This design was run with a modified .lib file in place of the original IHP SG13G2 PDK's. Gate delays, capacitances and power were changed (see the excerpt below), so these are not the results of the original IHP SG13G2. The PDK's .lef, .gds and wire RC files are unchanged.

===== src/rtl/health_lives_ctrl.sv =====
// -----------------------------------------------------------------------------
// health_lives_ctrl
//
// Player health controller. Watches the collision hit vector for rising edges.
// A hit in PLAYING is absorbed by an active shield or costs a life; either way
// a timed invulnerability window follows. Losing the last life ends the game
// (OVER) until game_restart.
//
// Optional feature macro: HEALTH_BLINK_EN
//   defined     - donkey_visible blinks with half-period BLINK_CYCLES during
//                 the invulnerability window
//   not defined - no blink counter, donkey_visible is constant 1
//
// Parameters
//   LIVES          lives loaded at reset/restart (1..15)
//   INVULN_CYCLES  invulnerability window length in clk cycles (>= 2)
//   BLINK_CYCLES   blink half-period in clk cycles (>= 1)
//
// Ports
//   clk             system clock
//   rst             synchronous active-high reset
//   game_en         gameplay running; low freezes PLAYING/INVULN
//   game_restart    one-cycle pulse: reload lives, back to IDLE
//   hit[9:0]        per-obstacle collision flags
//   is_shielded     shield currently held
//   lives[3:0]      remaining lives
//   game_over       high in OVER
//   invuln          high in INVULN
//   donkey_visible  sprite draw enable
//   damage          one-cycle pulse when a life is lost
//   shield_absorb   one-cycle pulse when the shield absorbs a hit
// -----------------------------------------------------------------------------
module health_lives_ctrl #(
    parameter int LIVES         = 3,
    parameter int INVULN_CYCLES = 65_000_000,
    parameter int BLINK_CYCLES  = 4_062_500
) (
    input  logic       clk,
    input  logic       rst,
    input  logic       game_en,
    input  logic       game_restart,
    input  logic [9:0] hit,
    input  logic       is_shielded,
    output logic [3:0] lives,
    output logic       game_over,
    output logic       invuln,
    output logic       donkey_visible,
    output logic       damage,
    output logic       shield_absorb
);

    localparam int              CW         = $clog2(INVULN_CYCLES);
    localparam logic [CW-1:0]   CNT_LOAD   = CW'(INVULN_CYCLES - 1);
    localparam logic [3:0]      LIVES_INIT = 4'(LIVES);

    typedef enum logic [1:0] {
        S_IDLE,
        S_PLAYING,
        S_INVULN,
        S_OVER
    } state_t;

    state_t        r_state;
    state_t        w_state_next;
    logic          r_hit_q;
    logic [3:0]    r_lives;
    logic [3:0]    w_lives_next;
    logic [CW-1:0] r_cnt;
    logic [CW-1:0] w_cnt_next;
    logic          r_damage;
    logic          w_damage_next;
    logic          r_absorb;
    logic          w_absorb_next;
    logic          r_game_over;
    logic          r_invuln;
    logic          w_hit_any;
    logic          w_hit_edge;

    assign w_hit_any  = |hit;
    assign w_hit_edge = w_hit_any & ~r_hit_q;

    // Next-state / next-output logic
    always_comb begin
        w_state_next  = r_state;
        w_lives_next  = r_lives;
        w_cnt_next    = r_cnt;
        w_damage_next = 1'b0;
        w_absorb_next = 1'b0;

        if (game_restart) begin
            w_state_next = S_IDLE;
            w_lives_next = LIVES_INIT;
            w_cnt_next   = '0;
        end else begin
            case (r_state)
                S_IDLE: begin
                    if (game_en) begin
                        w_state_next = S_PLAYING;
                    end
                end
                S_PLAYING: begin
                    // A rising edge seen while frozen is dropped, not deferred.
                    if (game_en && w_hit_edge) begin
                        if (is_shielded) begin
                            w_absorb_next = 1'b1;
                            w_state_next  = S_INVULN;
                            w_cnt_next    = CNT_LOAD;
                        end else begin
                            w_damage_next = 1'b1;
                            if (r_lives > 4'd1) begin
                                w_lives_next = r_lives - 4'd1;
                                w_state_next = S_INVULN;
                                w_cnt_next   = CNT_LOAD;
                            end else begin
                                w_lives_next = 4'd0;
                                w_state_next = S_OVER;
                            end
                        end
                    end
                end
                S_INVULN: begin
                    if (game_en) begin
                        if (r_cnt == '0) begin
                            w_state_next = S_PLAYING;
                        end else begin
                            w_cnt_next = r_cnt - 1'b1;
                        end
                    end
                end
                S_OVER: begin
                    w_state_next = S_OVER;
                end
                default: begin
                    w_state_next = S_IDLE;
                end
            endcase
        end
    end

    // State and output registers
    always_ff @(posedge clk) begin
        if (rst) begin
            r_state     <= S_IDLE;
            r_hit_q     <= 1'b0;
            r_lives     <= LIVES_INIT;
            r_cnt       <= '0;
            r_damage    <= 1'b0;
            r_absorb    <= 1'b0;
            r_game_over <= 1'b0;
            r_invuln    <= 1'b0;
        end else begin
            // hit_q tracks the raw hit in every state so a held hit never
            // looks like a fresh edge after a freeze or window exit.
            r_hit_q     <= w_hit_any;
            r_state     <= w_state_next;
            r_lives     <= w_lives_next;
            r_cnt       <= w_cnt_next;
            r_damage    <= w_damage_next;
            r_absorb    <= w_absorb_next;
            r_game_over <= (w_state_next == S_OVER);
            r_invuln    <= (w_state_next == S_INVULN);
        end
    end

`ifdef HEALTH_BLINK_EN
    localparam int            BW         = (BLINK_CYCLES > 1) ? $clog2(BLINK_CYCLES) : 1;
    localparam logic [BW-1:0] BLINK_LOAD = BW'(BLINK_CYCLES - 1);

    logic [BW-1:0] r_blink_cnt;
    logic          r_visible;

    always_ff @(posedge clk) begin
        if (rst || game_restart) begin
            r_blink_cnt <= '0;
            r_visible   <= 1'b1;
        end else if ((r_state != S_INVULN) && (w_state_next == S_INVULN)) begin
            // Window entry: sprite hidden for the first half-period.
            r_blink_cnt <= BLINK_LOAD;
            r_visible   <= 1'b0;
        end else if ((r_state == S_INVULN) && (w_state_next != S_INVULN)) begin
            r_blink_cnt <= '0;
            r_visible   <= 1'b1;
        end else if ((r_state == S_INVULN) && game_en) begin
            if (r_blink_cnt == '0) begin
                r_blink_cnt <= BLINK_LOAD;
                r_visible   <= ~r_visible;
            end else begin
                r_blink_cnt <= r_blink_cnt - 1'b1;
            end
        end
    end

    assign donkey_visible = r_visible;
`else
    // No blink: sprite always drawn; the blink period has no effect here.
    assign donkey_visible = (BLINK_CYCLES >= 1) | 1'b1;
`endif

    assign lives         = r_lives;
    assign game_over     = r_game_over;
    assign invuln        = r_invuln;
    assign damage        = r_damage;
    assign shield_absorb = r_absorb;

endmodule


===== config.mk =====
export PLATFORM = ihp-sg13g2
export DESIGN_NAME = health_lives_ctrl
export DESIGN_NICKNAME = d
export VERILOG_FILES = /design/src/rtl/health_lives_ctrl.sv
export SDC_FILE = /design/constraint.sdc
export NUM_CORES = 1
export LEC_CHECK = 0
export ABC_AREA = 1
export BUFFER_PORTS_ARGS = -buffer_cell sg13g2_buf_2
export CAP_MARGIN = 0
export CORE_ASPECT_RATIO = 0.7
export CORE_UTILIZATION = 50
export DETAILED_ROUTE_END_ITERATION = 10
export LIB_FILES = /design/modified/sg13g2_stdcell_typ_1p20V_25C.lib
export PLACE_DENSITY = 0.74
export SLEW_MARGIN = 20
export SYNTH_ARGS = -nofsm -noshare
export SYNTH_HDL_FRONTEND = slang
export SYNTH_SLANG_ARGS = --single-unit

===== constraint.sdc =====
create_clock -name clk -period 1.6 [get_ports clk]
set_clock_uncertainty 0.15 [all_clocks]
set_input_delay 0.16 -clock clk [delete_from_list [all_inputs] [get_ports clk]]
set_output_delay 0.16 -clock clk [all_outputs]
set_load 0.05 [all_outputs]

===== ihp-sg13g2_excerpts/config.mk =====
# From ihp-sg13g2/config.mk (excerpt)
# The design's config.mk overrides what is set with ?=.
export DONT_USE_CELLS += \
sg13g2_lgcp_1 \
sg13g2_sighold \
sg13g2_slgcp_1 \
sg13g2_dfrbp_2
export IO_PLACER_V ?= Metal2
export IO_PLACER_H ?= Metal3
export CORE_MARGIN ?= 17.5
export PLACE_DENSITY ?= 0.65
export MIN_ROUTING_LAYER    ?= Metal2
export MAX_ROUTING_LAYER    ?= Metal5

===== ihp-sg13g2_excerpts/tech.lef =====
# From ihp-sg13g2/lef/sg13g2_tech.lef (excerpt)
LAYER Metal1
  TYPE ROUTING ;
  DIRECTION HORIZONTAL ;
  PITCH 0.42 ;
  WIDTH 0.16 ;
END Metal1
LAYER Metal2
  TYPE ROUTING ;
  DIRECTION VERTICAL ;
  PITCH 0.48 ;
  WIDTH 0.20 ;
END Metal2
LAYER Metal3
  TYPE ROUTING ;
  DIRECTION HORIZONTAL ;
  PITCH 0.42 ;
  WIDTH 0.20 ;
END Metal3
LAYER Metal4
  TYPE ROUTING ;
  DIRECTION VERTICAL ;
  PITCH 0.48 ;
  WIDTH 0.20 ;
END Metal4
LAYER Metal5
  TYPE ROUTING ;
  DIRECTION HORIZONTAL ;
  PITCH 0.42 ;
  WIDTH 0.20 ;
END Metal5
# From ihp-sg13g2/lef/sg13g2_stdcell.lef (excerpt)
SITE CoreSite
  CLASS CORE ;
  SIZE 0.48 BY 3.78 ;
END CoreSite

===== ihp-sg13g2_excerpts/setRC.tcl =====
# From ihp-sg13g2/setRC.tcl (excerpt)
# Resistance in kohm and capacitance in pF, per um of wire. Final timing uses extracted values instead.
set_layer_rc -layer Metal2 -resistance 2.53519E-03 -capacitance 1.69121E-04
set_layer_rc -layer Metal3 -resistance 1.54329E-03 -capacitance 1.82832E-04
set_layer_rc -layer Metal4 -resistance 6.31424E-04 -capacitance 1.66454E-04
set_layer_rc -layer Metal5 -resistance 6.84051E-04 -capacitance 8.57431E-05
set_wire_rc -signal -resistance 2.07259E-03 -capacitance 1.73072E-04
set_wire_rc -clock -resistance 2.48603E-03 -capacitance 1.44812E-04

===== ihp-sg13g2_excerpts/modified/cells.lib =====
/* modified .lib: these are not the original PDK's values */
/* Excerpt of the modified library that the flow read. It holds, for a selection of cell families,
   the type with the most total area after synthesis of run 1. Some cells of the worst setup path
   after layout of run 1 are included. Some of that path's arcs have their delay table, with only
   the index points near the path's slews and loads. The other tables are samples, cut to their
   first index points. Everything else is left out. */
/* /design/modified/sg13g2_stdcell_typ_1p20V_25C.lib (modified) */
library (sg13g2_stdcell_typ_1p20V_25C) {
  delay_model : table_lookup;
  capacitive_load_unit (1,pf);
  leakage_power_unit : "1pW";
  time_unit : "1ns";
  voltage_unit : "1V";
  nom_voltage : 1.2;
  power_lut_template (POWER_7x7ds1) {
    variable_1 : input_transition_time;
    variable_2 : total_output_net_capacitance;
  }
  lu_table_template (TIMING_DELAY_7x7ds1) {
    variable_1 : input_net_transition;
    variable_2 : total_output_net_capacitance;
  }
  power_lut_template (passive_POWER_7x1ds1) {
    variable_1 : input_transition_time;
  }
  cell (sg13g2_a21oi_1) {
    area : 9.072;
    cell_leakage_power : 46.9356;
    pin (Y) {
      direction : "output";
      function : "!((A1*A2)+B1)";
      max_capacitance : 0.3;
      timing () {
        related_pin : "A1";
        timing_sense : negative_unate;
        timing_type : combinational;
        cell_rise (TIMING_DELAY_7x7ds1) {
          index_1 ("0.0186, 0.0966");
          index_2 ("0.001, 0.0234");
          values ( \
            "0.041281, 0.157259", \
            "0.0639301, 0.185823" \
          );
        }
      }
    }
    pin (A1) {
      direction : "input";
      capacitance : 0.00268239;
    }
    pin (A2) {
      direction : "input";
      capacitance : 0.00271405;
    }
    pin (B1) {
      direction : "input";
      capacitance : 0.00256168;
    }
  }
  cell (sg13g2_and2_1) {
    area : 9.072;
    cell_leakage_power : 89.4465;
    pin (X) {
      direction : "output";
      function : "(A*B)";
      max_capacitance : 0.3;
    }
    pin (A) {
      direction : "input";
      capacitance : 0.00185607;
    }
    pin (B) {
      direction : "input";
      capacitance : 0.00185137;
    }
  }
  cell (sg13g2_and4_2) {
    area : 16.3296;
    pin (X) {
      direction : "output";
      function : "(A*B*C*D)";
      max_capacitance : 0.6;
      timing () {
        related_pin : "A";
        timing_sense : positive_unate;
        timing_type : combinational;
        cell_rise (TIMING_DELAY_7x7ds1) {
          index_1 ("0.0186, 0.0966");
          index_2 ("0.001, 0.0468, 0.078");
          values ( \
            "0.0924755, 0.157155, 0.187857", \
            "0.113247, 0.178068, 0.208967" \
          );
        }
      }
    }
    pin (A) {
      direction : "input";
      capacitance : 0.00173278;
    }
    pin (B) {
      direction : "input";
      capacitance : 0.00181958;
    }
    pin (C) {
      direction : "input";
      capacitance : 0.00181798;
    }
    pin (D) {
      direction : "input";
      capacitance : 0.00182288;
    }
  }
  cell (sg13g2_buf_1) {
    area : 7.2576;
    pin (X) {
      direction : "output";
      function : "A";
      max_capacitance : 0.3;
      timing () {
        related_pin : "A";
        timing_sense : positive_unate;
        timing_type : combinational;
        cell_fall (TIMING_DELAY_7x7ds1) {
          index_1 ("0.0186, 0.0966, 0.174, 0.3294");
          index_2 ("0.001, 0.0234, 0.039");
          values ( \
            "0.0358348, 0.0733659, 0.0970863", \
            "0.0581273, 0.0966525, 0.120418", \
            "0.0716863, 0.111156, 0.134995", \
            "0.090253, 0.132321, 0.156095" \
          );
        }
      }
    }
    pin (A) {
      direction : "input";
      capacitance : 0.00196915;
    }
  }
  cell (sg13g2_buf_8) {
    area : 23.5872;
    cell_leakage_power : 581.86;
    pin (X) {
      direction : "output";
      function : "A";
      max_capacitance : 2.4;
    }
    pin (A) {
      direction : "input";
      capacitance : 0.00745223;
    }
  }
  cell (sg13g2_dfrbpq_1) {
    area : 48.9888;
    cell_leakage_power : 316.52;
    pin (Q) {
      direction : "output";
      function : "IQ";
      max_capacitance : 0.3;
      timing () {
        related_pin : "CLK";
        timing_sense : non_unate;
        timing_type : rising_edge;
        cell_fall (TIMING_DELAY_7x7ds1) {
          index_1 ("0.0186, 0.0966");
          index_2 ("0.001, 0.0234, 0.039");
          values ( \
            "0.111085, 0.150565, 0.175486", \
            "0.138164, 0.177734, 0.202754" \
          );
        }
      }
    }
    pin (CLK) {
      direction : "input";
      capacitance : 0.00243732;
      internal_power () {
        rise_power (passive_POWER_7x1ds1) {
          index_1 ("0.0186, 0.0966");
          values ( \
            "0.00938978, 0.00906142" \
          );
        }
      }
    }
    pin (D) {
      direction : "input";
      capacitance : 0.00124927;
    }
    pin (RESET_B) {
      direction : "input";
      capacitance : 0.00447626;
    }
    ff (IQ,IQN) {
      clear : "RESET_B'";
      clocked_on : "CLK";
      next_state : "D";
    }
  }
  cell (sg13g2_inv_1) {
    area : 5.4432;
    cell_leakage_power : 32.1316;
    pin (Y) {
      direction : "output";
      function : "!(A)";
      max_capacitance : 0.3;
      timing () {
        related_pin : "A";
        timing_sense : negative_unate;
        timing_type : combinational;
        cell_rise (TIMING_DELAY_7x7ds1) {
          index_1 ("0.0186, 0.0966, 0.174");
          index_2 ("0.001, 0.0234, 0.039");
          values ( \
            "0.0222099, 0.0916887, 0.138388", \
            "0.0430201, 0.137569, 0.186129", \
            "0.053416, 0.173912, 0.228136" \
          );
        }
      }
    }
    pin (A) {
      direction : "input";
      capacitance : 0.00246601;
    }
  }
  cell (sg13g2_nand2_1) {
    area : 7.2576;
    cell_leakage_power : 56.8719;
    pin (Y) {
      direction : "output";
      function : "!(A*B)";
      max_capacitance : 0.3;
    }
    pin (A) {
      direction : "input";
      capacitance : 0.00256848;
    }
    pin (B) {
      direction : "input";
      capacitance : 0.00265053;
    }
  }
  cell (sg13g2_nand3_1) {
    area : 9.072;
    pin (Y) {
      direction : "output";
      function : "!(A*B*C)";
      max_capacitance : 0.3;
      timing () {
        related_pin : "B";
        timing_sense : negative_unate;
        timing_type : combinational;
        cell_fall (TIMING_DELAY_7x7ds1) {
          index_1 ("0.0186, 0.0966");
          index_2 ("0.001, 0.0234");
          values ( \
            "0.0522485, 0.18487", \
            "0.0777149, 0.218604" \
          );
        }
      }
    }
    pin (A) {
      direction : "input";
      capacitance : 0.002563;
    }
    pin (B) {
      direction : "input";
      capacitance : 0.00267845;
    }
    pin (C) {
      direction : "input";
      capacitance : 0.00265146;
    }
  }
  cell (sg13g2_nor2b_2) {
    area : 12.7008;
    cell_leakage_power : 140.18;
    pin (Y) {
      direction : "output";
      function : "!(A+!B_N)";
      max_capacitance : 0.6;
      internal_power () {
        related_pin : "B_N";
        rise_power (POWER_7x7ds1) {
          index_1 ("0.0186, 0.0966, 0.174");
          index_2 ("0.001, 0.0468");
          values ( \
            "0.0109509, 0.0115741", \
            "0.0107722, 0.0113727", \
            "0.0106948, 0.0113062" \
          );
        }
      }
    }
    pin (A) {
      direction : "input";
      capacitance : 0.00544478;
    }
    pin (B_N) {
      direction : "input";
      capacitance : 0.00257325;
    }
  }
  cell (sg13g2_nor3_2) {
    area : 16.3296;
    pin (Y) {
      direction : "output";
      function : "!(A+B+C)";
      max_capacitance : 0.6;
      timing () {
        related_pin : "C";
        timing_sense : negative_unate;
        timing_type : combinational;
        cell_rise (TIMING_DELAY_7x7ds1) {
          index_1 ("0.0186, 0.0966, 0.174");
          index_2 ("0.001, 0.0468");
          values ( \
            "0.0388902, 0.212962", \
            "0.058403, 0.237585", \
            "0.0703845, 0.263296" \
          );
        }
      }
    }
    pin (A) {
      direction : "input";
      capacitance : 0.0055293;
    }
    pin (B) {
      direction : "input";
      capacitance : 0.00552173;
    }
    pin (C) {
      direction : "input";
      capacitance : 0.00534898;
    }
  }
  cell (sg13g2_o21ai_1) {
    area : 9.072;
    cell_leakage_power : 98.7792;
    pin (Y) {
      direction : "output";
      function : "!((A1+A2)*B1)";
      max_capacitance : 0.3;
      timing () {
        related_pin : "A2";
        timing_sense : negative_unate;
        timing_type : combinational;
        cell_rise (TIMING_DELAY_7x7ds1) {
          index_1 ("0.0966, 0.174, 0.3294");
          index_2 ("0.001, 0.0234, 0.039");
          values ( \
            "0.0588913, 0.168835, 0.24101", \
            "0.0727231, 0.192153, 0.264621", \
            "0.0926784, 0.2355, 0.312239" \
          );
        }
      }
      internal_power () {
        related_pin : "B1";
        rise_power (POWER_7x7ds1) {
          index_1 ("0.0186, 0.0966, 0.174");
          index_2 ("0.001, 0.0234, 0.039");
          values ( \
            "0.00238207, 0.00310443, 0.00309371", \
            "0.00216635, 0.00277245, 0.00282726", \
            "0.00237491, 0.00256898, 0.00276077" \
          );
        }
      }
    }
    pin (A1) {
      direction : "input";
      capacitance : 0.00242752;
    }
    pin (A2) {
      direction : "input";
      capacitance : 0.00240523;
    }
    pin (B1) {
      direction : "input";
      capacitance : 0.00231093;
    }
  }
  cell (sg13g2_tiehi) {
    area : 7.2576;
    cell_leakage_power : 44.7109;
    pin (L_HI) {
      direction : "output";
      function : "1";
    }
  }
  cell (sg13g2_xnor2_1) {
    area : 14.5152;
    cell_leakage_power : 101.279;
    pin (Y) {
      direction : "output";
      function : "!(A^B)";
      max_capacitance : 0.3;
      timing () {
        related_pin : "A";
        timing_sense : non_unate;
        timing_type : combinational;
        cell_rise (TIMING_DELAY_7x7ds1) {
          index_1 ("0.0186, 0.0966");
          index_2 ("0.001, 0.0234, 0.039");
          values ( \
            "0.055484, 0.190143, 0.281874", \
            "0.0835766, 0.222955, 0.315057" \
          );
        }
      }
    }
    pin (A) {
      direction : "input";
      capacitance : 0.00511583;
    }
    pin (B) {
      direction : "input";
      capacitance : 0.00463036;
    }
  }
}

(results with the modified .lib)
# ---- Cells and area after synthesis of run 1, for the excerpt's cell types
# lib_cell n area_um2
set synth_cell_usage {}
lappend synth_cell_usage {dfrbpq_1 37 1812.6}
lappend synth_cell_usage {o21ai_1 33 299.4}
lappend synth_cell_usage {nor2b_2 17 215.9}
lappend synth_cell_usage {and2_1 23 208.7}
lappend synth_cell_usage {inv_1 36 196.0}
lappend synth_cell_usage {nand2_1 27 196.0}
lappend synth_cell_usage {nand3_1 14 127.0}
lappend synth_cell_usage {a21oi_1 13 117.9}
lappend synth_cell_usage {buf_8 4 94.3}
lappend synth_cell_usage {xnor2_1 2 29.0}
lappend synth_cell_usage {nor3_2 1 16.3}
lappend synth_cell_usage {buf_1 1 7.3}
lappend synth_cell_usage {tiehi 1 7.3}
lappend synth_cell_usage {{types not in the excerpt (14)} 71 705.8}
lappend synth_cell_usage {{all cells} 280 4033.4}

# ---- Worst setup path after layout of run 1, arc by arc
# With extracted wires. A load is pins plus wire; the timer also models wire resistance, so a delay can differ from the table's value at that load.
dict set report layout_launch {
  path_type {reg2reg}
  launch_clock_arrival_ns 0.1383
}
# lib_cell arc edges wire_delay_in_ns input_slew_ns fanout output_load_pF cell_delay_ns out_arrival_ns
set layout_path_arcs {}
lappend layout_path_arcs {dfrbpq_1 {CLK to Q} {rise to fall} 0.0000 0.0255 3 0.0123 0.1334 0.2717}
lappend layout_path_arcs {nor2_2 {A to Y} {fall to rise} 0.0001 0.0332 3 0.0122 0.0654 0.3371}
lappend layout_path_arcs {nand3_1 {A to Y} {rise to fall} 0.0001 0.0572 1 0.0028 0.0668 0.4040}
lappend layout_path_arcs {buf_1 {A to X} {fall to fall} 0.0000 0.0530 2 0.0110 0.0625 0.4665}
lappend layout_path_arcs {nor3_2 {C to Y} {fall to rise} 0.0001 0.0294 2 0.0072 0.0654 0.5320}
lappend layout_path_arcs {and4_1 {A to X} {rise to rise} 0.0001 0.0683 4 0.0142 0.1182 0.6503}
lappend layout_path_arcs {and4_2 {A to X} {rise to rise} 0.0002 0.0522 6 0.0230 0.1324 0.7828}
lappend layout_path_arcs {nand3_1 {B to Y} {rise to fall} 0.0003 0.0526 2 0.0100 0.1180 0.9011}
lappend layout_path_arcs {o21ai_1 {A2 to Y} {fall to rise} 0.0001 0.1046 2 0.0054 0.0820 0.9833}
lappend layout_path_arcs {o21ai_1 {A2 to Y} {rise to fall} 0.0000 0.0672 8 0.0340 0.1334 1.1167}
lappend layout_path_arcs {buf_1 {A to X} {fall to fall} 0.0004 0.1404 6 0.0286 0.1127 1.2299}
lappend layout_path_arcs {and2_1 {A to X} {fall to fall} 0.0002 0.0648 1 0.0086 0.0620 1.2921}
lappend layout_path_arcs {nor2_2 {B to Y} {fall to rise} 0.0001 0.0240 1 0.0103 0.0514 1.3436}
lappend layout_path_arcs {nor2b_2 {A to Y} {rise to fall} 0.0002 0.0495 1 0.0028 0.0254 1.3692}
dict set report layout_capture {
  arrival_time_ns 1.3692
  required_ns 1.5094
  path_slack_ns 0.1402
}

(results with the modified .lib)
==> reports/results.ini, run 1 <==
[clocking]
clk_pin_slew_ns = 0.03
clock_sinks = 37
htreeDepth = 3
cts_tree = built
clockRootBuffer = buf_4
clk_latency_ns = 0.14
cts_max_path_buffers = 2
numCtsBuffers = 9

[die]
io_pins = 24
die-area_um2 = 15700
die_height_um = 110
tap_cells = 0
std_cell_rows = 19
start_util_pct = 52.5
core_um2 = 7690
dieWidth_um = 142

[setup_path]
rr_endpoint = r_cnt[14]
reg2reg_setup_slack_ns = 0.14
r2r_cells = 13
worstSetupStartpointType = register
setup.worst_path.end_class = register
setup.worst_path.start = r_cnt[0]
reg2reg_from = r_cnt[0]
timing_worst_setup_path_type = register to register
cp.required_ns = 1.51
max_stage_delay_ns = 0.13
worstPathMaxFanout = 8
crit_end = r_cnt[14]
arrival_ns = 1.37
cpMaxStageDelayCell = dfrbpq_1
worstPathCellList = nor2_2 -> nand3_1 -> buf_1 -> nor3_2 -> and4_1 -> and4_2 -> nand3_1 -> o21ai_1 -> o21ai_1 -> buf_1 -> and2_1 -> nor2_2 -> nor2b_2

[detailed_routing]
wl_per_cell_um = 17.9
drc_errors = 0
metal4WireLength_um = 131
wl_mm = 6.45
wl_metal3_mm = 3.05
ant_nets = 0
vias_per_cell = 5.14
drt_iter0_drc = 131
vias = 1854
drtPass1Iterations = 4
metal2_length_mm = 3.26

[global_route]
gr-total-overflow = 0
grt.metal4_usage_pct = 0
busiest_layer = Metal2
grt_max_degree = 9
metal3_usage_pct = 11.2
grt_antenna_before_repair = 0
grt_pass1_vias = 1987
grt_use_total_pct = 6.27
grt_use_metal2_pct = 14.1
grt_pass1_wl_mm = 11.1

[yosys]
synthTopCellsByArea = dfrbpq_1, o21ai_1, nor2b_2, and2_1, nor2_1
synth_seq_cells = 37
synth.distinct_cells = 27
yosysTopAreaCell = dfrbpq_1
synth_area_um2 = 4030
synthCells = 280
synth_seq_area_share_pct = 44.9
synth.yosys.warnings = 1
synth_area_per_cell_um2 = 14.4
synth_top_area_share_pct = 44.9

[cells_and_area]
fillers = 439
layout_common_cells = inv_1, tiehi, dfrbpq_1, o21ai_1, nor2_1
diodes = 0
nets = 375
finalNonFillerCells = 361
syn_to_final_growth_pct = 14.3
drive_above_1_share_pct = 19.4
layout.cells.most_common = inv_1
utilization_pct = 59.9

[place]
dp_slack_ns = 0.133
io_buffers = 22
place_congestion = 0.436
dpl.hpwl_mm = 5.20
place_inst = 346

[sta]
rsz0062_at_grt = no
timing.fmax_mhz = 685
finalSetupViolations = 0
min_period_over_period_pct = 91.2
tightest_slew_ns = 0.241
tns_ns = 0
slew_headroom_pct = 90.4
worst_slack_ns = 0.140
slew_violations = 0
final.min_clock_period_ns = 1.46
finalHoldViolations = 0
drv_fanout = 0

[job]
cap_viol_max_count = 0

[outcome]
status = completed

[pwr]
vdd_drop_max_uv = 3500
p_leak_nw = 155
power_density_nw_per_um2 = 338

[min_path]
hold_path_class = primary input to register

[per-layer routing]
| layer | vias up | part of all wire, % |
|---|---|---|
| Metal5 | - | 0 |
| Metal4 | 0 | 2.0 |
| Metal3 | 24 | 47 |
| Metal2 | 787 | 51 |
| Metal1 | 1043 | - |
[kinds of logic (layout without fill, tap and decap cells)]
group                     Yosys count  in the layout  synth area share [%]
DFF                                37             37                  44.9
buffers and inverters              48             92                  10.1
AOI/OAI and AO/OA                  49             49                  11.4
other                               1             38                 0.180
xor gates and xnor gates            2              2                 0.720
and+or+nand+nor                   143            143                  32.7
[area by class of cell]
class / count / area, µm² / area share [%]
tie: 38 / 276 / 5.98
timing repair buffer: 41 / 348 / 7.56
sequential: 37 / 1810 / 39.3
multi-input combinational: 194 / 1810 / 39.2
inverter: 39 / 218 / 4.72
clock buffer: 9 / 131 / 2.83
clock inverter: 3 / 16.3 / 0.354
[cells in the mapped netlist]
library cell / number
dfrbpq_1: 37
inv_1: 36
o21ai_1: 33
nor2_1: 28
nand2_1: 27
and2_1: 23
nor2b_2: 17
nand3_1: 14
nor2_2: 14
a21oi_1: 13
nor3_1: 5
buf_8: 4
nor2b_1: 4
nor4_1: 4
inv_2: 3
a21oi_2: 2
and4_1: 2
dlygate4sd2_1: 2
nand2b_1: 2
nand3b_1: 2
xnor2_1: 2
a21o_1: 1
buf_1: 1
buf_16: 1
buf_4: 1
nor3_2: 1
tiehi: 1
[worst max-delay path, delay by kind of cell (launching register included)]
family	cells	cell delay (ns)
flip-flops	1	0.13
AO/OA/AOI/OAI	2	0.21
AND/OR/NAND/NOR	9	0.72
buffers and inverters	2	0.17
[sequential cells by signal (all words and copies together), names as in the netlist]
register,flops
game_over,1
r_cnt,26
shield_absorb,1
r_state,2
damage,1
lives,4
invuln,1
r_hit_q,1
[through the flow]
step | power, mW | hold WS (ns) | area, µm²
floorplan | 1.17 | 0.0494 | 4300
global placement | 1.19 | 0.0654 | 4430
detailed placement | 1.19 | 0.0737 | 4430
CTS | 1.57 | 0.00454 | 4590
global route | 1.63 | 0.00228 | 4610
finish | 1.56 | 0.0161 | 4610
[worst min-delay path by stage]
stage	from	end	slack, ns	cells past startpoint
floorplan	rst	r_hit_q	0.05	1
global placement	lives[3]	lives[3]	0.07	2
detailed placement	lives[3]	lives[3]	0.07	2
CTS	is_shielded	shield_absorb	0.005	3
global route	is_shielded	shield_absorb	0.002	3
finish	is_shielded	shield_absorb	0.02	3
[repair_timing]
item                                    CTS  global route
hold buffers                              1             0
endpoints found under the setup margin    0            17
gates resized for setup                   0             2
setup buffers                             0             2
endpoints found under the hold margin     1             0
[where the power goes]
group          total, mW  switching [mW]  internal (mW)
Combinational      0.119          0.0648         0.0546
Clock              0.369           0.194          0.174
Sequential          1.07         0.00290           1.07
Total               1.56           0.262           1.30
No activity file was read; power rests on OpenSTA's default activity.
==> run 2, diff against run 1 <==
==> constraint.sdc (replaced) <==
create_clock -name clk -period 1.4 [get_ports clk]
set_clock_uncertainty 0.15 [all_clocks]
set_input_delay 0.14 -clock clk [delete_from_list [all_inputs] [get_ports clk]]
set_output_delay 0.14 -clock clk [all_outputs]
set_load 0.05 [all_outputs]
(results with the modified .lib)
==> reports/results.ini, run 2 (synthesis results as in run 1) <==
[cells_and_area]
diodes = 0  ; unchanged
layout.cells.most_common = inv_1  ; unchanged
layout_common_cells = inv_1, tiehi, dfrbpq_1, o21ai_1, buf_2  ; was inv_1, tiehi, dfrbpq_1, o21ai_1, nor2_1
drive_above_1_share_pct = 23.7  ; was 19.4%
syn_to_final_growth_pct = 18.4  ; was 14.3%
finalNonFillerCells = 372  ; was 361
largest_register_ffs = 26  ; unchanged
top_register = r_cnt  ; unchanged
nets = 386  ; was 375
design_area_um2 = 4780  ; was 4610 µm²

[setup_path]
reg2reg_from = r_cnt[1]  ; was r_cnt[0]
setup.worst_path.end_class = register  ; unchanged
worstSetupStartpointType = register  ; unchanged
setup.worst_path.start = r_cnt[1]  ; was r_cnt[0]
arrival_ns = 1.28  ; was 1.37 ns
max_stage_delay_ns = 0.14  ; was 0.13 ns
worstPathMaxFanout = 8  ; unchanged
cp.required_ns = 1.31  ; was 1.51 ns
r2r_cells = 14  ; was 13
timing_worst_setup_path_type = register to register  ; unchanged
crit_end = r_cnt[21]  ; was r_cnt[14]
reg2reg_setup_slack_ns = 0.03  ; was 0.14 ns
cpMaxStageDelayCell = dfrbpq_2  ; was dfrbpq_1
worstPathCellList = nor2_2 -> nand3_1 -> buf_2 -> nor3_2 -> and4_1 -> and4_1 -> nand3_1 -> o21ai_1 -> o21ai_1 -> buf_1 -> buf_4 -> and2_1 -> nor2_2 -> nor2b_2  ; was nor2_2 -> nand3_1 -> buf_1 -> nor3_2 -> and4_1 -> and4_2 -> nand3_1 -> o21ai_1 -> o21ai_1 -> buf_1 -> and2_1 -> nor2_2 -> nor2b_2
rr_endpoint = r_cnt[21]  ; was r_cnt[14]

[clocking]
clockRootBuffer = buf_4  ; unchanged
cts_max_path_buffers = 2  ; unchanged
clk_latency_ns = 0.14  ; about the same
clock_sinks = 37  ; unchanged
cts_tree = built  ; unchanged
numCtsBuffers = 9  ; unchanged
clk_pin_slew_ns = 0.03  ; about the same
htreeDepth = 3  ; unchanged

[global_route]
gr-total-overflow = 0  ; unchanged
grt_max_degree = 9  ; unchanged
grt_pass1_vias = 2017  ; was 1987
grt_pass1_wl_mm = 10.8  ; was 11.1 mm
grt_antenna_before_repair = 0  ; unchanged
grt_use_total_pct = 6.09  ; was 6.27%

[sta]
tns_ns = 0  ; unchanged
finalHoldViolations = 0  ; unchanged
final.min_clock_period_ns = 1.37  ; was 1.46 ns
slew_violations = 0  ; unchanged
worst_slack_ns = 0.0314  ; was 0.140 ns
timing.fmax_mhz = 731  ; was 685 MHz
finalSetupViolations = 0  ; unchanged
drv_fanout = 0  ; unchanged
min_period_over_period_pct = 97.8  ; was 91.2%
rsz0062_at_grt = yes  ; was no
fin_hold_ws_ns = 0.0612  ; was 0.0161 ns
slew_headroom_pct = 90.2  ; was 90.4%
tightest_slew_ns = 0.247  ; was 0.241 ns

[place]
io_buffers = 22  ; unchanged
place_inst = 348  ; was 346
dp_slack_ns = 0.00755  ; was 0.133 ns
place_area_um2 = 4440  ; was 4430 µm²
dpl.hpwl_mm = 5.01  ; was 5.20 mm
place_congestion = 0.436  ; unchanged

[die]
tap_cells = 0  ; unchanged
io_pins = 24  ; unchanged
die_height_um = 110  ; unchanged
dieWidth_um = 142  ; unchanged
die-area_um2 = 15700  ; unchanged
core_um2 = 7690  ; unchanged
start_util_pct = 52.5  ; unchanged
std_cell_rows = 19  ; unchanged

[detailed_routing]
drt_iter0_drc = 76  ; was 131
vias_per_cell = 5.16  ; was 5.14
wl_per_cell_um = 17.4  ; was 17.9 µm
highest_layer = Metal4  ; unchanged
wl_mm = 6.46  ; was 6.45 mm
metal4WireLength_um = 118  ; was 131 µm
wl_metal3_mm = 2.90  ; was 3.05 mm
vias = 1918  ; was 1854
metal2_length_mm = 3.44  ; was 3.26 mm
drtPass1Iterations = 4  ; unchanged
drc_errors = 0  ; unchanged
ant_nets = 0  ; unchanged

[pwr]
p_seq_share_pct = 68.7  ; about the same
switching_share_pct = 16.5  ; was 16.8%
pwr-share-clk_pct = 23.2  ; was 23.7%
power_density_nw_per_um2 = 373  ; was 338 nW/µm²
vdd_drop_max_uv = 4630  ; was 3500 µV
power.internal_mw = 1.49  ; was 1.30 mW
pwr-share-comb_pct = 8.1  ; was 7.7%
p_switching_mw = 0.295  ; was 0.262 mW
p_leak_nw = 152  ; was 155 nW

[job]
cap_viol_max_count = 0  ; unchanged

[min_path]
hold_path_class = register to register  ; was primary input to register
hold_start = lives[3]  ; was is_shielded

[outcome]
status = completed  ; unchanged

-- run 2: cell count changes in the layout (fill, tap and decap cells not counted), sizes merged --
cell,delta
dlygate4sd3,+1
buf,+10
-- run 2: per-stage QoR --
| step | util, % | total power, mW |
|---|---|---|
| after floorplan | - | 1.34 |
| after global placement | 57.8 | 1.36 |
| after CTS | 60.2 | 1.79 |
| final | 62.1 | 1.78 |
| after global routing | 62.1 | 1.86 |
| after detailed placement | 57.8 | 1.36 |
-- run 2: layout make-up --
cell class	instances	area, µm²
clock inverters	3	16.3
inverters	39	221
clock buffers	9	131
flip-flops and latches	37	1820
tie cells	38	276
multi-input cells	194	1830
fillers	416	2910
repair buffers	52	483
-- run 2: power groups by stage --
stage	clock (mW)	sequential (mW)	combinational (mW)
finish	0.414	1.22	0.143
detailed placement	0	1.23	0.131
global route	0.474	1.22	0.162
floorplan	0	1.23	0.110
CTS	0.434	1.22	0.135
global placement	0	1.23	0.130
-- run 2: worst max-delay path: cells and delay by family, from the launching register on --
family          cells  cell delay (ns)
simple gates        9             0.62
compound gates      2             0.17
buf+inv             3             0.20
flops               1             0.14
-- run 2: worst min-delay path by stage --
stage                endpoint  slack (ns)  cells after the start
finish               lives[3]        0.06                      2
global route        r_cnt[21]        0.08                      3
CTS                  lives[3]        0.06                      2
detailed placement   lives[3]        0.06                      2
global placement     lives[3]        0.06                      2
floorplan             r_hit_q        0.03                      1
-- run 2: repair_timing --
action | CTS | global route
setup buffers | 1 | 9
resized for setup | 0 | 24
hold buffers | 2 | 0
hold endpoints to repair | 2 | 0
pin swaps | 0 | 7
endpoints found under the setup margin | 1 | 26
-- run 2: routing by layer --
metal	up-vias	GRT usage [%]
Metal1	1065	-
Metal2	824	13.6
Metal3	29	11.0
Metal4	0	0
Metal5	-	0
==> run 3, diff against run 2 <==
--- a/config.mk
+++ b/config.mk
@@ -8,11 +8,13 @@
 export ABC_AREA = 1
 export BUFFER_PORTS_ARGS = -buffer_cell sg13g2_buf_2
 export CAP_MARGIN = 0
+export CELL_PAD_IN_SITES_DETAIL_PLACEMENT = 1
+export CELL_PAD_IN_SITES_GLOBAL_PLACEMENT = 1
 export CORE_ASPECT_RATIO = 0.7
-export CORE_UTILIZATION = 50
+export CORE_UTILIZATION = 46
 export DETAILED_ROUTE_END_ITERATION = 10
 export LIB_FILES = /design/modified/sg13g2_stdcell_typ_1p20V_25C.lib
-export PLACE_DENSITY = 0.74
+export PLACE_DENSITY = 0.84
 export SLEW_MARGIN = 20
 export SYNTH_ARGS = -nofsm -noshare
 export SYNTH_HDL_FRONTEND = slang
(results with the modified .lib)
==> reports/results.ini, run 3 (synthesis results as in run 1) <==
[die]
die_height_um = 113  ; was 110 µm
std_cell_rows = 20  ; was 19
die-area_um2 = 16700  ; was 15700 µm²
start_util_pct = 47.9  ; was 52.5%
io_pins = 24  ; unchanged
tap_cells = 0  ; unchanged
core_um2 = 8420  ; was 7690 µm²
dieWidth_um = 147  ; was 142 µm

[cells_and_area]
top_register = r_cnt  ; unchanged
multi_input_area_um2 = 1830  ; about the same
syn_to_final_growth_pct = 21.5  ; was 18.4%
seqCellArea_um2 = 1820  ; unchanged
layout_common_cells = tiehi, inv_1, dfrbpq_1, o21ai_1, buf_1  ; was inv_1, tiehi, dfrbpq_1, o21ai_1, buf_2
design_area_um2 = 4900  ; was 4780 µm²
fillers = 628  ; was 416
utilization_pct = 58.2  ; was 62.1%
diodes = 0  ; unchanged
largest_register_ffs = 26  ; unchanged
drive_above_1_share_pct = 22.9  ; was 23.7%
layout.cells.most_common = tiehi  ; was inv_1
nets = 398  ; was 386

[sta]
tns_ns = -0.00898  ; was 0 ns
timing.fmax_mhz = 710  ; was 731 MHz
final.min_clock_period_ns = 1.41  ; was 1.37 ns
tightest_slew_ns = 0.269  ; was 0.247 ns
min_period_over_period_pct = 101  ; was 97.8%
slew_headroom_pct = 89.3  ; was 90.2%
rsz0062_at_grt = yes  ; unchanged
slew_violations = 0  ; unchanged
finalSetupViolations = 1  ; was 0
finalHoldViolations = 0  ; unchanged
worst_slack_ns = -0.00898  ; was 0.0314 ns
drv_fanout = 0  ; unchanged

[pwr]
p_total_mw = 1.81  ; was 1.78 mW
p_seq_share_pct = 67.5  ; was 68.7%
vdd_drop_max_uv = 3900  ; was 4630 µV
p_leak_nw = 146  ; was 152 nW
power_density_nw_per_um2 = 370  ; was 373 nW/µm²
p_switching_mw = 0.321  ; was 0.295 mW
pwr-share-comb_pct = 8.7  ; was 8.1%
switching_share_pct = 17.7  ; was 16.5%
power.internal_mw = 1.49  ; about the same
pwr-share-clk_pct = 23.8  ; was 23.2%

[min_path]
whs_path_depth = 4  ; was 2
hold_path_class = primary input to register  ; was register to register

[global_route]
grt_pass1_wl_mm = 13.1  ; was 10.8 mm
grt_pass1_vias = 2160  ; was 2017
grt_use_total_pct = 7.04  ; was 6.09%
grt_antenna_before_repair = 0  ; unchanged
gr-total-overflow = 0  ; unchanged
grt_max_degree = 9  ; unchanged

[clocking]
clock_sinks = 37  ; unchanged
clk_pin_slew_ns = 0.03  ; about the same
cts_tree = built  ; unchanged
clk_latency_ns = 0.14  ; about the same
clockRootBuffer = buf_4  ; unchanged
cts_max_path_buffers = 2  ; unchanged
htreeDepth = 3  ; unchanged
numCtsBuffers = 9  ; unchanged

[place]
dpl.hpwl_mm = 6.25  ; was 5.01 mm
place_congestion = 0.447  ; was 0.436
io_buffers = 22  ; unchanged
place_area_um2 = 4460  ; was 4440 µm²

[setup_path]
cp.required_ns = 1.31  ; about the same
worstPathMaxFanout = 6  ; was 8
max_stage_delay_ns = 0.14  ; about the same
timing_worst_setup_path_type = register to register  ; unchanged
reg2reg_from = r_cnt[1]  ; unchanged
setup.worst_path.start = r_cnt[1]  ; unchanged
cpMostUsedCell = o21ai_1
cpMaxStageDelayCell = dfrbpq_2  ; unchanged
worstSetupStartpointType = register  ; unchanged
arrival_ns = 1.32  ; was 1.28 ns
crit_end = r_cnt[13]  ; was r_cnt[21]
reg2reg_setup_slack_ns = -0.009  ; was 0.03 ns
r2r_cells = 14  ; unchanged
setup.worst_path.end_class = register  ; unchanged
worstPathCellList = nor2_2 -> nand3_1 -> buf_2 -> nor3_2 -> and4_1 -> and4_1 -> nand3_1 -> o21ai_1 -> o21ai_1 -> buf_2 -> buf_8 -> buf_8 -> o21ai_1 -> and2_1  ; was nor2_2 -> nand3_1 -> buf_2 -> nor3_2 -> and4_1 -> and4_1 -> nand3_1 -> o21ai_1 -> o21ai_1 -> buf_1 -> buf_4 -> and2_1 -> nor2_2 -> nor2b_2
rr_endpoint = r_cnt[13]  ; was r_cnt[21]

[detailed_routing]
ant_nets = 0  ; unchanged
wl_mm = 8.27  ; was 6.46 mm
drt_iter0_drc = 79  ; was 76
metal2_length_mm = 4.79  ; was 3.44 mm
highest_layer = Metal4  ; unchanged
metal4WireLength_um = 173  ; was 118 µm
drc_errors = 0  ; unchanged
wl_per_cell_um = 21.5  ; was 17.4 µm
vias_per_cell = 5.23  ; was 5.16
vias = 2007  ; was 1918
wl_metal3_mm = 3.30  ; was 2.90 mm
drtPass1Iterations = 4  ; unchanged

[outcome]
violations = negative setup slack
status = complete, but fails checks  ; was completed

[job]
cap_viol_max_count = 0  ; unchanged

-- run 3: cell count changes in the layout (fill, tap and decap cells not counted), sizes merged --
| cell | previous run | this run |
|---|---|---|
| buf | 59 | 71 |
-- run 3: worst max-delay path, delay by kind of cell (launching register included) --
family / cells / cell delay [ns]
compound gates: 3 / 0.24
buf+inv: 4 / 0.23
flops: 1 / 0.14
simple gates: 7 / 0.58
-- run 3: cell type report --
| class | count | area share [%] |
|---|---|---|
| Tie cell | 38 | 5.63 |
| Inverter | 39 | 4.59 |
| Sequential cell | 37 | 37.1 |
| Clock inverter | 3 | 0.333 |
| Multi-Input combinational cell | 194 | 37.4 |
| Clock buffer | 9 | 2.67 |
| Timing Repair Buffer | 64 | 12.3 |
-- run 3: worst min-delay path by stage --
| stage | from | end |
|---|---|---|
| finish | game_restart | lives[2] |
| detailed placement | lives[3] | lives[3] |
| CTS | game_restart | lives[2] |
| global placement | lives[3] | lives[3] |
| floorplan | rst | r_hit_q |
| global route | hit[8] | r_hit_q |
-- run 3: power by group through the flow --
stage          Clock (mW)  Combinational, mW  Sequential, mW
4_1_cts             0.441              0.144            1.22
6_report            0.431              0.158            1.22
5_1_grt             0.493              0.178            1.22
3_5_place_dp            0              0.139            1.23
3_3_place_gp            0              0.135            1.23
2_1_floorplan           0              0.110            1.23
-- run 3: repair_timing --
item,4_1_cts,5_1_grt
setup endpoints to repair,7,28
pin swaps,1,7
hold buffers,2,0
endpoints found under the hold margin,2,0
setup buffers,4,16
resized for setup,0,27
-- run 3: metrics by stage --
step	instances	setup slack, ns	hold slack (ns)
2_1_floorplan	317	0.0565	0.0294
3_3_place_gp	350	0.0609	0.0646
3_5_place_dp	350	-0.0113	0.0708
4_1_cts	368	0.00541	0.0715
5_1_grt	384	-0.105	0.0758
6_report	384	-0.00898	0.0658
-- run 3: routing by layer --
| metal | track usage, % | vias up |
|---|---|---|
| Metal1 | - | 1091 |
| Metal2 | 18.7 | 879 |
| Metal3 | 10.6 | 37 |
| Metal4 | 0 | 0 |
| Metal5 | 0 | - |
